**src/rtl/match_confirm.sv**
```systemverilog
// match_confirm: debounces the comparator similarity flag into a "colour matched"
// decision with confirm/release hysteresis. It also drives a one-cycle match
// pulse, a saturating match counter and a status LED.
// Optional beep output is enabled by defining MATCH_BEEP_EN.
module match_confirm #(
   parameter int SAMPLE_DIV  = 500000,
   parameter int CONFIRM_N   = 8,
   parameter int RELEASE_N   = 8,
   parameter int BLINK_DIV   = 12500000,
`ifdef MATCH_BEEP_EN
   parameter int BEEP_CYCLES = 5000000,
`endif
   parameter int CNT_W       = 16
) (
   input  logic             clk,
   input  logic             rst_n,
   input  logic             similar_flag,
   input  logic             clear,
   output logic             matched,
   output logic             match_pulse,
   output logic [CNT_W-1:0] match_cnt,
`ifdef MATCH_BEEP_EN
   output logic             beep,
`endif
   output logic             led
);

   localparam int RUN_MAX = (CONFIRM_N > RELEASE_N) ? CONFIRM_N : RELEASE_N;
   localparam int DIV_W   = $clog2(SAMPLE_DIV);
   localparam int RUN_W   = $clog2(RUN_MAX + 1);
   localparam int BLINK_W = $clog2(BLINK_DIV);

   localparam logic [DIV_W-1:0]   DIV_LAST   = DIV_W'(SAMPLE_DIV - 1);
   localparam logic [BLINK_W-1:0] BLINK_LAST = BLINK_W'(BLINK_DIV - 1);
   localparam logic [RUN_W-1:0]   CONFIRM_V  = RUN_W'(CONFIRM_N);
   localparam logic [RUN_W-1:0]   RELEASE_V  = RUN_W'(RELEASE_N);

   typedef enum logic [1:0] {IDLE, CONFIRM, MATCHED, RELEASE} state_t;

   state_t             state;
   state_t             next_state;
   logic [RUN_W-1:0]   run;
   logic [RUN_W-1:0]   next_run;
   logic               enter_match;
   logic [DIV_W-1:0]   div;
   logic [BLINK_W-1:0] blink;
   logic               tick;

   assign tick = (div == DIV_LAST);

   // Sample divider: free-running 0..SAMPLE_DIV-1, tick on the last count
   always_ff @(posedge clk or negedge rst_n) begin
      if (!rst_n) begin
         div <= '0;
      end else if (tick) begin
         div <= '0;
      end else begin
         div <= div + 1'b1;
      end
   end

   // State and consecutive-sample run counter
   always_ff @(posedge clk or negedge rst_n) begin
      if (!rst_n) begin
         state <= IDLE;
         run   <= '0;
      end else begin
         state <= next_state;
         run   <= next_run;
      end
   end

   // Next-state logic; the flag only matters on sample ticks
   always_comb begin
      next_state  = state;
      next_run    = run;
      enter_match = 1'b0;
      if (tick) begin
         case (state)
            IDLE: begin
               if (similar_flag) begin
                  if (CONFIRM_N == 1) begin
                     next_state  = MATCHED;
                     next_run    = '0;
                     enter_match = 1'b1;
                  end else begin
                     next_state = CONFIRM;
                     next_run   = RUN_W'(1);
                  end
               end
            end
            CONFIRM: begin
               if (similar_flag) begin
                  if (run + 1'b1 == CONFIRM_V) begin
                     next_state  = MATCHED;
                     next_run    = '0;
                     enter_match = 1'b1;
                  end else begin
                     next_run = run + 1'b1;
                  end
               end else begin
                  next_state = IDLE;
                  next_run   = '0;
               end
            end
            MATCHED: begin
               if (!similar_flag) begin
                  if (RELEASE_N == 1) begin
                     next_state = IDLE;
                     next_run   = '0;
                  end else begin
                     next_state = RELEASE;
                     next_run   = RUN_W'(1);
                  end
               end
            end
            RELEASE: begin
               if (!similar_flag) begin
                  if (run + 1'b1 == RELEASE_V) begin
                     next_state = IDLE;
                     next_run   = '0;
                  end else begin
                     next_run = run + 1'b1;
                  end
               end else begin
                  next_state = MATCHED;
                  next_run   = '0;
               end
            end
            default: begin
               next_state = IDLE;
               next_run   = '0;
            end
         endcase
      end
   end

   // Registered match status, entry pulse and saturating counter (clear wins)
   always_ff @(posedge clk or negedge rst_n) begin
      if (!rst_n) begin
         matched     <= 1'b0;
         match_pulse <= 1'b0;
         match_cnt   <= '0;
      end else begin
         matched     <= (next_state == MATCHED) || (next_state == RELEASE);
         match_pulse <= enter_match;
         if (clear) begin
            match_cnt <= '0;
         end else if (enter_match && (match_cnt != '1)) begin
            match_cnt <= match_cnt + 1'b1;
         end
      end
   end

   // LED: off when idle, blinking while confirming (restarting on entry), on when matched
   always_ff @(posedge clk or negedge rst_n) begin
      if (!rst_n) begin
         blink <= '0;
         led   <= 1'b0;
      end else begin
         case (next_state)
            CONFIRM: begin
               if (state != CONFIRM) begin
                  blink <= '0;
                  led   <= 1'b0;
               end else if (blink == BLINK_LAST) begin
                  blink <= '0;
                  led   <= ~led;
               end else begin
                  blink <= blink + 1'b1;
               end
            end
            MATCHED, RELEASE: begin
               blink <= '0;
               led   <= 1'b1;
            end
            default: begin
               blink <= '0;
               led   <= 1'b0;
            end
         endcase
      end
   end

`ifdef MATCH_BEEP_EN
   localparam int BEEP_W = (BEEP_CYCLES > 1) ? $clog2(BEEP_CYCLES) : 1;
   localparam logic [BEEP_W-1:0] BEEP_LAST = BEEP_W'(BEEP_CYCLES - 1);

   logic [BEEP_W-1:0] beep_cnt;

   // Beep starts with the match pulse and lasts BEEP_CYCLES; a new match restarts it
   always_ff @(posedge clk or negedge rst_n) begin
      if (!rst_n) begin
         beep     <= 1'b0;
         beep_cnt <= '0;
      end else if (enter_match) begin
         beep     <= 1'b1;
         beep_cnt <= '0;
      end else if (beep) begin
         if (beep_cnt == BEEP_LAST) begin
            beep     <= 1'b0;
            beep_cnt <= '0;
         end else begin
            beep_cnt <= beep_cnt + 1'b1;
         end
      end
   end
`endif

endmodule

```
**config.mk**
```make
export PLATFORM = asap7
export DESIGN_NAME = match_confirm
export DESIGN_NICKNAME = d
export VERILOG_FILES = /design/src/rtl/match_confirm.sv
export SDC_FILE = /design/constraint.sdc
export NUM_CORES = 1
export LEC_CHECK = 0
export ABC_AREA = 1
export BUFFER_PORTS_ARGS = -buffer_cell BUFx2_ASAP7_75t_R
export CAP_MARGIN = 20
export CORE_UTILIZATION = 62
export CORNER = TC
export DETAILED_ROUTE_END_ITERATION = 10
export HOLD_SLACK_MARGIN = 15.0
export PLACE_DENSITY_LB_ADDON = 0.12
export SETUP_SLACK_MARGIN = 10.0
export SLEW_MARGIN = 40
export SYNTH_ARGS = -nofsm -noshare
export SYNTH_HDL_FRONTEND = slang
export SYNTH_SLANG_ARGS = --single-unit
```
**constraint.sdc**
```tcl
# times in ps, capacitances in fF
create_clock -name clk -period 330 [get_ports clk]
set_input_delay 49.5 -clock clk [delete_from_list [all_inputs] [get_ports clk]]
set_output_delay 49.5 -clock clk [all_outputs]
set_load 1 [all_outputs]
```
# Word level (Yosys, flattened, before mapping)
# Cells that the tools add are included.
# W data, S select, Z words.
# word_totals
reg_bits	68
in_bits	4
output_inout_bits	19
word_cells	60
# classes
add_sub_neg	4
eq_ne	14
n_mux	27
bitwise	1
n_reduce_logical	6
# op_table
operator	count
$mux W24	3
$mux W16	2
$add A24 B1 Y24 const B	1
$eq A24 B24 Y1 const B	1
$mux W4	5
$add A19 B1 Y19 const B	1
$eq A19 B19 Y1 const B	1
$mux W19	1
$add A16 B1 Y16 const B	1
$ne A16 B16 Y1 const B	1
$pmux W4 S4	1
$mux W2	7
$eq A2 B2 Y1 const B	4
$pmux W2 S4	1
$mux W1	6
$add A4 B1 Y4 const B	1
$eq A2 B1 Y1 const B	2
$eq A4 B4 Y1 const B	1
$ne A2 B2 Y1 const B	2
$ne A3 B3 Y1 const B	1
$reduce_and A3 Y1	1
$logic_not A2 Y1	1
$ne A2 B1 Y1 const B	1
$pmux W1 S2	1
other kinds (5)	5

# Depth between registers and ports, before layout
# Gate-level depths: netlist of run 1.
# logic_depth
ltp_word	9
ltp_mapped	11
ltp_nobuf	11

# Least setup slack after synthesis of run 1
# No wires, ideal clock.
# synth_path
path_type	reg2reg
start	register div[12]
end	register match_cnt[4]
setup_time_ps	28.3
arrival_time_ps	273.7
required_ps	301.7
slack_ps	28.0
path_stages_with_launch	9
path_buffers	1
period_less_slack_ps	302.0
path_cell_list	DFFASRHQNx1 > NAND3x1 > NOR2x1 > NAND2x2 > NOR2x2 > NAND2x2 > OAI21x1 > BUFx3 > OAI21x1
# synth_between
elab_chain_len	4
# synth_rtl
item	line	source
from (decl)	45	logic [DIV_W-1:0] div;
from (signal assigned)	58	div <= div + 1'b1;
$eq A19 B19 Y1	49	assign tick = (div == DIV_LAST);
$mux W1	78	if (tick) begin
$logic_and A1 B1 Y1	149	end else if (enter_match && (match_cnt != '1)) begin
$reduce_bool A2 Y1 (no source line)	--	
to (signal assigned)	150	match_cnt <= match_cnt + 1'b1;
to (decl)	21	output logic [CNT_W-1:0] match_cnt,
# No other way between the ends.
# A chain may end at the register's enable or synchronous reset.

# Worst setup path in the final report of run 1
# layout_path
start	register blink[0]
end	register blink[19]
# layout_between
elab_chain_len	4
word_cells_on_any_way	5
cone_classes	add/sub (1); eq/ne (1); mux (3)
# layout_rtl
item	line	source
from (decl)	46	logic [BLINK_W-1:0] blink;
from (signal assigned)	170	blink <= blink + 1'b1;
$add A24 B1 Y24 / $eq A24 B24 Y1 (equally long branches)	170, 166	
$mux W24 *	166	end else if (blink == BLINK_LAST) begin
$mux W24 *	163	if (state != CONFIRM) begin
$mux W24 *	161	case (next_state)
# Every way passes the cells marked *; elsewhere a longest branch is shown, timed or not.

==> PnR_summary.wiki, run 1 <==
{| class="wikitable"
! Metric !! Value
|-
| Crit Reg-Reg Endpoint || blink[19]$_DFF_PN0_
|-
| Total power || 325 uW
|-
| Number of buffers inserted during clock tree synthesis || 9
|-
| Pin count of the biggest net entering global routing || 48
|-
| Standby leakage power || 0.0529 uW
|-
| Worst hold slack after final layout || 25.1 ps
|-
| Die Outline Area || 143 um2
|-
| Crit path launch type || flip-flop
|-
| Cell at the root of the clock tree || BUFx2_ASAP7_75t_R
|-
| Worst-skew pair later-pin latency || 64 ps
|-
| Max Freq || 3260 MHz
|-
| Worst min-delay path class || input port to async pin
|-
| Critical setup path kind || flip-flop to flip-flop
|-
| Detailed-route wire length || 934 um
|-
| Commonest register cell after synthesis || DFFASRHQNx1_ASAP7_75t_R
|-
| Cell-by-cell listing of the critical path || NOR2x2 -> AND2x2 -> INVx1 -> NOR2x2 -> NAND3x2 -> INVx1 -> NAND2x1 -> NAND2x1 -> AOI21x1
|-
| Syn Area/Cell || 0.137 um2
|-
| Vert. Die Dim || 12.0 um
|-
| Crit path capture type || flip-flop
|-
| Maximum level of the CTS H-tree || 3
|-
| Number of register bits inferred by synthesis || 67
|-
| Ratio of routed vias to standard cells || 6.10
|-
| Initial standard-cell utilization of the core || 63.9%
|-
| VDD IR max || 1990 uV
|-
| Syn. warnings || 1
|-
| Final cycle utilization of the critical path || 93.0%
|-
| Vias in the first global route || 3,625
|-
| # port buffers || 22
|-
| Setup slack on the worst flop-to-flop path || 23 ps
|-
| GR Overflow Total || 0
|-
| Top-level I/O count || 23
|-
| Netlist area before placement || 61.7 um2
|-
| Count of clock tree sinks || 67
|-
| Number of nets in the layout || 564
|-
| Slew headroom || 70.5%
|-
| Routed len/inst || 1.47 um
|-
| Core Region || 96.6 um2
|-
| Start point of the critical path || blink[0]$_DFF_PN0_
|-
| Standard-cell rows || 36
|-
| Register-to-Register Path Depth || 9
|-
| Synthesis-to-finish area growth || 14.3%
|-
| Clock tree buffer depth || 2
|-
| Post-Syn Instances || 451
|-
| Crit-path max FO || 9
|-
| Unique cell type count in the Yosys netlist || 29
|-
| Required time at the worst-slack endpoint || 375 ps
|-
| Die outline width || 12.0 um
|-
| Portion of the post-synthesis area used by sequential elements || 41.1%
|-
| Count of final setup violators || 0
|-
| GR Util All Layers || 8.18%
|-
| Tmin final || 307 ps
|-
| Post-detail-place hpwl || 733 um
|-
| Via count || 3,886
|-
| Tightest Pin Transition || 94.5 ps
|-
| TritonCTS clock tree || done
|-
| ANT nets after route || 0
|-
| Max-cap violations || 0
|-
| Iter 0 DRT Violations || 65
|-
| First-pass GRT wire length || 1590 um
|-
| Endpoint arrival time on the critical path || 352 ps
|-
| Critical path's largest stage delay || 77 ps
|-
| Unrepaired setup endpoints after global routing || false
|-
| Outcome || completed
|-
| Number of optimization iterations in the first detailed-route pass || 3
|-
| Crit Reg-Reg Startpoint || blink[0]$_DFF_PN0_
|-
| Final count of hold timing violations || 0
|-
| Number of instances resized during post-cts repair || 0
|-
| Worst-path clk slew || 37 ps
|-
| Final estimated routing congestion in global placement || 0.547
|-
| Remaining routing DRC violations || 0
|-
| Final Slew Violations || 0
|-
| Power per Cell Area || 4600 nW/um2
|-
| Async set or reset register ratio after synthesis || 100%
|-
| Slowest CP cell || DFFASRHQNx1_ASAP7_75t_R
|-
| Inserted Diodes || 0
|-
| CP endpoint || blink[19]$_DFF_PN0_
|-
| Clock Skews || 7.24 ps
|-
| Layout cell share with drive strength beyond 1 || 22.8%
|-
| Sum Neg Setup Slack || 0 ps
|}
[report_power, final]
part	internal (uW)	leakage (uW)	switching, uW
clock	66.8	0.00172	86.5
combinational	6.38	0.0409	19.5
sequential	144	0.0102	1.54
[Yosys cell counts, types with 2 or more instances]
cell,n,area (um2)
INVx1_ASAP7_75t_R,73,3.19
DFFASRHQNx1_ASAP7_75t_R,67,25.4
NOR2x1_ASAP7_75t_R,56,4.90
NAND2x1_ASAP7_75t_R,51,4.46
AND3x1_ASAP7_75t_R,29,2.54
AO21x1_ASAP7_75t_R,20,1.75
AOI21x1_ASAP7_75t_R,19,2.22
XOR2x2_ASAP7_75t_R,17,2.73
OAI21x1_ASAP7_75t_R,16,1.87
AND2x2_ASAP7_75t_R,15,1.31
NAND2x2_ASAP7_75t_R,14,2.04
AND4x1_ASAP7_75t_R,12,1.22
NOR2x2_ASAP7_75t_R,11,1.60
NAND3x1_ASAP7_75t_R,10,1.60
NOR3x1_ASAP7_75t_R,9,1.44
INVx2_ASAP7_75t_R,6,0.350
OA21x2_ASAP7_75t_R,6,0.612
OR3x1_ASAP7_75t_R,6,0.525
BUFx6f_ASAP7_75t_R,2,0.292
INVx3_ASAP7_75t_R,2,0.146
NAND3x2_ASAP7_75t_R,2,0.583
[flip-flops by register name, summed over array words and instances, names as in the netlist]
register and flops:
div 19, state 1, run 4, matched 1
blink 24, match_cnt 16, match_pulse 1, led 1
[layout by cell type, fill, tap and decap left out, types with 8 or more instances in the layout]
master                   synthesis  routed
AND2x2_ASAP7_75t_R              15      15
NAND2x1_ASAP7_75t_R             51      51
AND4x1_ASAP7_75t_R              12      12
NAND2x2_ASAP7_75t_R             14      14
NOR3x1_ASAP7_75t_R               9       9
BUFx2_ASAP7_75t_R                1      36
INVx1_ASAP7_75t_R               73      73
AOI21x1_ASAP7_75t_R             19      19
AND3x1_ASAP7_75t_R              29      29
AO21x1_ASAP7_75t_R              20      20
NOR2x2_ASAP7_75t_R              11      11
DFFASRHQNx1_ASAP7_75t_R         67      67
XOR2x2_ASAP7_75t_R              17      17
NOR2x1_ASAP7_75t_R              56      56
OAI21x1_ASAP7_75t_R             16      16
BUFx3_ASAP7_75t_R                1       8
TIEHIx1_ASAP7_75t_R              1      67
NAND3x1_ASAP7_75t_R             10      10
[stage by stage]
stage	std cells	utilization, %	setup WS (ps)	cell area, um2
global placement	614	70.9	28.6	68.5
floorplan	517	-	28.0	64.6
detailed placement	614	70.9	24.7	68.5
CTS	632	72.6	20.9	70.2
finish	637	73.1	23.3	70.6
global route	637	73.1	10.8	70.6
[area by class of cell]
type	instances	area, um2
multi-input combinational	297	31.9
fill	511	26.0
sequential	67	25.4
inverter	81	3.69
timing repair buffer	37	3.03
tie	67	2.93
tap	72	2.10
clock buffer	13	1.28
clock inverter	3	0.233
[cells by family after synthesis]
group	count (synthesis)	share of synthesized area, %
and+or+nand+nor	218	36.6
buffers and inverters	86	7.13
DFF	67	41.1
AOI/OAI and AO/OA	61	10.4
xor gates and xnor gates	18	4.68
other	1	0.0708
[critical path, delay by kind of cell (launching register included)]
| kind | cells | cell delay, ps |
|---|---|---|
| and+or+nand+nor | 6 | 158 |
| DFF | 1 | 77 |
| buffers and inverters | 2 | 38 |
| AOI/OAI and AO/OA | 1 | 12 |
[routing by layer]
layer	routed length, um	track usage, %	share of wire (%)
M7	0	0	0
M6	0	0	0
M5	18	2.19	1.9
M4	78	1.93	8.4
M3	482	16.9	52
M2	354	18.9	38
[worst min-delay path by stage]
| stage | end | slack, ps | depth (start not counted) |
|---|---|---|---|
| after global routing | state[0]$_DFF_PN0_ | 24 | 4 |
| final | state[0]$_DFF_PN0_ | 25 | 4 |
| after CTS | led$_DFFE_PN0P_ | 16 | 3 |
| after floorplan | blink[0]$_DFF_PN0_ | 28 | 0 |
| after detailed placement | div[0]$_DFF_PN0_ | 53 | 0 |
| after global placement | div[0]$_DFF_PN0_ | 52 | 0 |
[what timing repair did]
action	CTS	global route
endpoints found under the setup margin	0	1
setup buffers	0	3
endpoints found under the hold margin	20	14
hold buffers	2	2
Note: power is estimated with default switching activity, not from simulation.
==> run 2: changes to the inputs <==
- CORE_UTILIZATION: 62 -> 24
==> run 2 against run 1 <==
Clock-buffer cell count unchanged. Utilization fell by 44 points. Wire length rose by 21%. Global-route usage decreased by 3.7 points. Flip-flop and latch count is the same. Worst hold slack worse by 7.1 ps. Worst setup slack improved by 2.0 ps. Clock power grew 15%. Combinational power is 3% higher. Critical path type unchanged. Critical endpoint is now blink[21]$_DFF_PN0_.
==> PnR_summary.wiki, run 2 (same netlist as run 1, synthesis figures left out) <==
{| class="wikitable"
! Metric !! Value
|-
| Most common cell after layout, fill and taps aside || INVx1_ASAP7_75t_R
|-
| Tightest Pin Transition || 66.8 ps
|-
| Core Region || 255 um2
|-
| Maximum level of the CTS H-tree || 3
|-
| Clock Skews || 5.12 ps
|-
| Number of nets in the layout || 572
|-
| Worst-path clk slew || 24 ps
|-
| # port buffers || 22
|-
| Top-level I/O count || 23
|-
| Layout cell share with drive strength beyond 1 || 23.9%
|-
| Most frequent CP cell || INVx1_ASAP7_75t_R
|-
| ANT nets after route || 0
|-
| Vias in the first global route || 3,806
|-
| Outcome || completed
|-
| Worst hold slack after final layout || 18.0 ps
|-
| Post-detail-place hpwl || 838 um
|-
| First-pass GRT wire length || 1890 um
|-
| Vert. Die Dim || 18.0 um
|-
| Area taken by flip-flops and latches || 25.4 um2
|-
| Iter 0 DRT Violations || 64
|-
| Multi-input gate area || 31.9 um2
|-
| Standard-cell rows || 59
|-
| Ratio of routed vias to standard cells || 5.73
|-
| Number of optimization iterations in the first detailed-route pass || 3
|-
| Slew headroom || 79.1%
|-
| M3 layer wire length in the routed design || 530 um
|-
| Sum Neg Setup Slack || 0 ps
|-
| Max-cap violations || 0
|-
| Largest registers in the final layout || blink (24), div (19), match_cnt (16)
|-
| Detailed-route wire length || 1130 um
|-
| Standby leakage power || 0.0547 uW
|-
| Cell family with the largest share of critical-path delay || simple AND/OR/NAND/NOR gates
|-
| Start point of the critical path || div[0]$_DFF_PN0_
|-
| Pin count of the biggest net entering global routing || 31
|-
| Synthesis-to-finish area growth || 17.9%
|-
| Power per Cell Area || 4790 nW/um2
|-
| Die outline width || 18.0 um
|-
| Final Slew Violations || 0
|-
| Top library cells by usage in the layout, fill and taps aside || INVx1_ASAP7_75t_R (73), DFFASRHQNx1_ASAP7_75t_R (67), TIEHIx1_ASAP7_75t_R (67), NOR2x1_ASAP7_75t_R (56), NAND2x1_ASAP7_75t_R (51)
|-
| Crit-path max FO || 17
|-
| Register name with the most flops || blink
|-
| Clock tree buffer depth || 2
|-
| Inserted Diodes || 0
|-
| Final count of hold timing violations || 0
|-
| Flip-flop count of the largest register after layout || 24
|-
| Unrepaired setup endpoints after global routing || false
|-
| Worst-skew pair later-pin latency || 65 ps
|-
| Wire length on M2 || 529 um
|-
| Finished Core Util || 28.6%
|-
| Cell at the root of the clock tree || BUFx4_ASAP7_75t_R
|-
| Total power || 349 uW
|-
| Crit path launch type || flip-flop
|-
| Tmin final || 305 ps
|-
| Cell-by-cell listing of the critical path || NOR2x1 -> AND2x4 -> NAND2x2 -> INVx1 -> NAND3x1 -> INVx1 -> OAI21x1 -> BUFx6f -> NOR3x1
|-
| Max Freq || 3280 MHz
|-
| TritonCTS clock tree || done
|-
| GR Overflow Total || 0
|-
| Final cycle utilization of the critical path || 92.3%
|-
| Count of final setup violators || 0
|-
| Worst min-delay path class || input port to flip-flop
|-
| Launch instance of the worst min-delay path || clear
|-
| GR Util All Layers || 4.51%
|-
| Endpoint arrival time on the critical path || 360 ps
|-
| Critical setup path kind || flip-flop to flip-flop
|-
| Initial standard-cell utilization of the core || 24.2%
|-
| VDD IR max || 1330 uV
|-
| Crit Reg-Reg Startpoint || div[0]$_DFF_PN0_
|-
| Via count || 3,960
|-
| Buffer count from post-CTS setup fixing || 0
|-
| Count of clock tree sinks || 67
|-
| Routed len/inst || 1.64 um
|-
| Number of buffers inserted during clock tree synthesis || 9
|-
| Required time at the worst-slack endpoint || 385 ps
|-
| Die Outline Area || 325 um2
|-
| Number of instances resized during post-cts repair || 0
|-
| Final estimated routing congestion in global placement || 0.505
|-
| Total of fill cells in the finished design || 1,227
|-
| Worst path bufs/invs || 3
|-
| Remaining routing DRC violations || 0
|-
| Slowest CP cell || DFFASRHQNx1_ASAP7_75t_R
|-
| Crit path capture type || flip-flop
|-
| Critical path's largest stage delay || 71 ps
|-
| Routed wl M4 || 47 um
|}
[run 2: cell count changes in the layout (fill, tap and decap cells not counted)]
cell,before,now
BUFx4_ASAP7_75t_R,0,9
BUFx2_ASAP7_75t_R,36,28
BUFx3_ASAP7_75t_R,8,16
BUFx8_ASAP7_75t_R,2,0
BUFx10_ASAP7_75t_R,1,2
[run 2: final cells by class]
class | instances | share of cell area, %
Multi-Input combinational cell | 297 | 43.8
Sequential cell | 67 | 34.9
Timing Repair Buffer | 45 | 5.13
Inverter | 81 | 5.07
Tap cell | 118 | 4.73
Tie cell | 67 | 4.03
Clock buffer | 13 | 2.02
Clock inverter | 3 | 0.320
[run 2: repair_timing]
item	4_1_cts	5_1_grt
hold buffers	4	0
endpoints found under the setup margin	0	0
hold endpoints to repair	19	0
[run 2: power breakdown]
group          internal, uW  leakage (uW)  total, uW  switching, uW
Sequential              144        0.0102        146           1.54
Combinational          6.82        0.0424       26.8           20.0
Clock                  83.9       0.00208        176           92.1
Total                   235        0.0547        349            114
[run 2: path summary, 6_finish.rpt]
check,endpoint,slack (ps),depth (start not counted)
worst min-delay path,match_cnt[1]$_DFFE_PN0P_,18,3
worst max-delay path,blink[21]$_DFF_PN0_,25,9
worst min register to register,div[0]$_DFF_PN0_,55,0
min in group asynchronous,blink[22]$_DFF_PN0_,29,4
max in group asynchronous,blink[13]$_DFF_PN0_,228,5
worst max register to register,blink[21]$_DFF_PN0_,25,9
[run 2: per-layer routing]
| metal | share of wire (%) | vias up | track usage (%) |
|---|---|---|---|
| M1 | - | 1577 | - |
| M2 | 47 | 2279 | 11.0 |
| M3 | 47 | 85 | 8.52 |
| M4 | 4.2 | 19 | 1.18 |
| M5 | 2.0 | 0 | 1.51 |
| M6 | 0 | 0 | 0 |
| M7 | 0 | - | 0 |
[run 2: worst register-to-register path: cells and delay by family, from the launching register on]
kind                   cells  stage delay [ps]
flip-flops                 1               71
AND/OR/NAND/NOR            5              133
AO/OA/AOI/OAI              1               25
buffers and inverters      3               68
[run 2: through the flow]
stage / instances / setup slack (ps) / cell area, um2
finish: 691 / 25.3 / 72.8
global placement: 671 / 29.3 / 70.8
floorplan: 517 / 28.0 / 64.6
CTS: 691 / 22.5 / 72.8
detailed placement: 671 / 24.8 / 70.8
global route: 691 / 10.3 / 72.8
==> run 3: changes to the inputs <==
- CTS_BUF_LIST: not set -> BUFx8_ASAP7_75t_R
==> run 3 against run 2 <==
Global-route usage about the same. Worst hold slack improved by 8.6 ps. Clock-buffer cell count decreased by 4. Total power increased by 5.4%. Die area unchanged.
==> PnR_summary.wiki, run 3 (same netlist as run 1, synthesis figures left out) <==
{| class="wikitable"
! Metric !! Value
|-
| Worst hold slack after final layout || 26.6 ps
|-
| Detailed-route wire length || 1130 um
|-
| Post-detail-place hpwl || 838 um
|-
| Crit path capture type || flip-flop
|-
| Worst Setup Slack post-DPL || 24.8 ps
|-
| Power per Cell Area || 5040 nW/um2
|-
| Worst min-delay path class || input port to async pin
|-
| Slowest CP cell || DFFASRHQNx1_ASAP7_75t_R
|-
| Initial standard-cell utilization of the core || 24.2%
|-
| Routed len/inst || 1.64 um
|-
| Largest registers in the final layout || blink (24), div (19), match_cnt (16)
|-
| Global-route M3 utilization || 8.51%
|-
| Inserted Diodes || 0
|-
| Standby leakage power || 0.0549 uW
|-
| Global Route M4 Usage || 1.17%
|-
| Number of buffers inserted during clock tree synthesis || 9
|-
| Top library cells by usage in the layout, fill and taps aside || INVx1_ASAP7_75t_R (75), DFFASRHQNx1_ASAP7_75t_R (67), TIEHIx1_ASAP7_75t_R (67), NOR2x1_ASAP7_75t_R (56), NAND2x1_ASAP7_75t_R (51)
|-
| Part of the power in combinational logic || 7.1%
|-
| Die outline width || 18.0 um
|-
| Iter 0 DRT Violations || 41
|-
| Vert. Die Dim || 18.0 um
|-
| M2 track demand over resource in global routing || 10.9%
|-
| Tightest Pin Transition || 106 ps
|-
| Final count of hold timing violations || 0
|-
| Critical setup path kind || flip-flop to flip-flop
|-
| Remaining routing DRC violations || 0
|-
| Critical path's largest stage delay || 69 ps
|-
| Fraction of power spent switching nets || 31.8%
|-
| Via count || 3,930
|-
| Crit Reg-Reg Startpoint || div[0]$_DFF_PN0_
|-
| Switch Pwr || 117 uW
|-
| Pin count of the biggest net entering global routing || 31
|-
| Worst-path clk slew || 16 ps
|-
| GR Util All Layers || 4.50%
|-
| Synthesis-to-finish area growth || 18.0%
|-
| Final cycle utilization of the critical path || 91.6%
|-
| Max-cap violations || 0
|-
| Worst path bufs/invs || 3
|-
| Cell-by-cell listing of the critical path || NOR2x1 -> AND2x4 -> NAND2x2 -> INVx1 -> NAND3x1 -> INVx1 -> OAI21x1 -> BUFx6f -> NOR3x1
|-
| Register name with the most flops || blink
|-
| # port buffers || 22
|-
| Required time at the worst-slack endpoint || 377 ps
|-
| Clock tree buffer depth || 2
|-
| Layout cell share with drive strength beyond 1 || 23.2%
|-
| Worst-skew pair later-pin latency || 55 ps
|-
| Design internal power || 251 uW
|-
| Crit-path max FO || 17
|-
| Core Region || 255 um2
|-
| Vias in the first global route || 3,809
|-
| Crit path launch type || flip-flop
|-
| GR Overflow Total || 0
|-
| Tmin final || 302 ps
|-
| Die Outline Area || 325 um2
|-
| Number of nets in the layout || 569
|-
| Cell family with the largest share of critical-path delay || simple AND/OR/NAND/NOR gates
|-
| Crit Reg-Reg Endpoint || blink[21]$_DFF_PN0_
|-
| Outcome || completed
|-
| Flip-flop count of the largest register after layout || 24
|-
| Cell at the root of the clock tree || BUFx8_ASAP7_75t_R
|-
| Most common cell after layout, fill and taps aside || INVx1_ASAP7_75t_R
|-
| First-pass GRT wire length || 1890 um
|-
| Total of fill cells in the finished design || 1,230
|-
| Register-to-Register Path Depth || 9
|-
| Unrepaired setup endpoints after global routing || false
|-
| Buffer count from post-CTS setup fixing || 0
|-
| Clock network power share || 52.9%
|-
| ANT nets after route || 0
|-
| Final estimated routing congestion in global placement || 0.505
|-
| VDD IR max || 1600 uV
|-
| Relative contribution of sequential cells to total power || 40.0%
|-
| Top-level I/O count || 23
|-
| Count of clock tree sinks || 67
|-
| Ratio of routed vias to standard cells || 5.71
|-
| Most frequent CP cell || INVx1_ASAP7_75t_R
|-
| Number of optimization iterations in the first detailed-route pass || 3
|-
| Post-route worst setup slack || 27.8 ps
|-
| Standard-cell rows || 59
|-
| Final Slew Violations || 0
|-
| Max Freq || 3310 MHz
|-
| Maximum level of the CTS H-tree || 3
|-
| Sum Neg Setup Slack || 0 ps
|-
| GR peak layer || M2
|-
| Endpoint arrival time on the critical path || 349 ps
|-
| Count of final setup violators || 0
|-
| TritonCTS clock tree || done
|-
| Clock Skews || 4.25 ps
|-
| Setup slack on the worst flop-to-flop path || 28 ps
|-
| Slew headroom || 66.9%
|}
-- run 3: cell count changes in the layout (fill, tap and decap cells not counted) --
| cell | change |
|---|---|
| BUFx8_ASAP7_75t_R | +9 |
| INVx2_ASAP7_75t_R | +2 |
| INVx1_ASAP7_75t_R | +2 |
| BUFx10_ASAP7_75t_R | -2 |
| BUFx2_ASAP7_75t_R | -5 |
| BUFx4_ASAP7_75t_R | -9 |
-- run 3: layout make-up --
class	count	area [um2]	share of cell area, %
multi-input combinational	297	31.9	43.8
timing repair buffer	42	3.51	4.82
sequential	67	25.4	34.8
clock buffer	9	1.57	2.16
inverter	81	3.69	5.06
tie	67	2.93	4.02
tap	118	3.44	4.72
clock inverter	7	0.437	0.600
-- run 3: how the worst max path moves through the flow --
stage | start | endpoint | slack, ps | cells past startpoint
after global placement | run[0]$_DFFE_PN0P_ | match_cnt[2]$_DFFE_PN0P_ | 29 | 9
after CTS | div[0]$_DFF_PN0_ | blink[21]$_DFF_PN0_ | 26 | 9
after detailed placement | run[0]$_DFFE_PN0P_ | match_cnt[3]$_DFFE_PN0P_ | 25 | 9
after global routing | div[9]$_DFF_PN0_ | match_cnt[2]$_DFFE_PN0P_ | 12 | 10
after floorplan | div[12]$_DFF_PN0_ | match_cnt[4]$_DFFE_PN0P_ | 28 | 8
final | div[0]$_DFF_PN0_ | blink[21]$_DFF_PN0_ | 28 | 9
-- run 3: per-stage QoR --
stage | instance area [um2] | instances | total power (uW) | utilization, %
floorplan | 64.6 | 517 | 168 | -
global placement | 70.8 | 671 | 177 | 27.8
detailed placement | 70.8 | 671 | 177 | 27.8
CTS | 72.9 | 688 | 376 | 28.6
global route | 72.9 | 688 | 386 | 28.6
finish | 72.9 | 688 | 368 | 28.6
-- run 3: repair_timing --
action                    CTS  global route
gates resized for setup     0             0
hold buffers                1             0
hold endpoints to repair   19             0
-- run 3: power groups by stage --
stage / Clock, uW / Combinational, uW / Sequential (uW)
3_3_place_gp: 0 / 26.3 / 151
3_5_place_dp: 0 / 26.4 / 151
6_report: 195 / 26.2 / 147
5_1_grt: 211 / 28.5 / 147
2_1_floorplan: 0 / 17.1 / 150
4_1_cts: 202 / 26.6 / 147
-- run 3: worst register-to-register path, stage delays in order, from the launching register on --
cell and delay [ps]:
DFFASRHQNx1_ASAP7_75t_R 69, NOR2x1_ASAP7_75t_R 28, AND2x4_ASAP7_75t_R 31, NAND2x2_ASAP7_75t_R 20, INVx1_ASAP7_75t_R 16, NAND3x1_ASAP7_75t_R 26
INVx1_ASAP7_75t_R 15, OAI21x1_ASAP7_75t_R 25, BUFx6f_ASAP7_75t_R 37, NOR3x1_ASAP7_75t_R 29
-- run 3: per-layer routing --
layer  up-vias  routed length, um
M2        2259                523
M4          22                 45
M3          78                530
M5           0                 25
M6           0                  0
M7           -                  0
M1        1571                  -
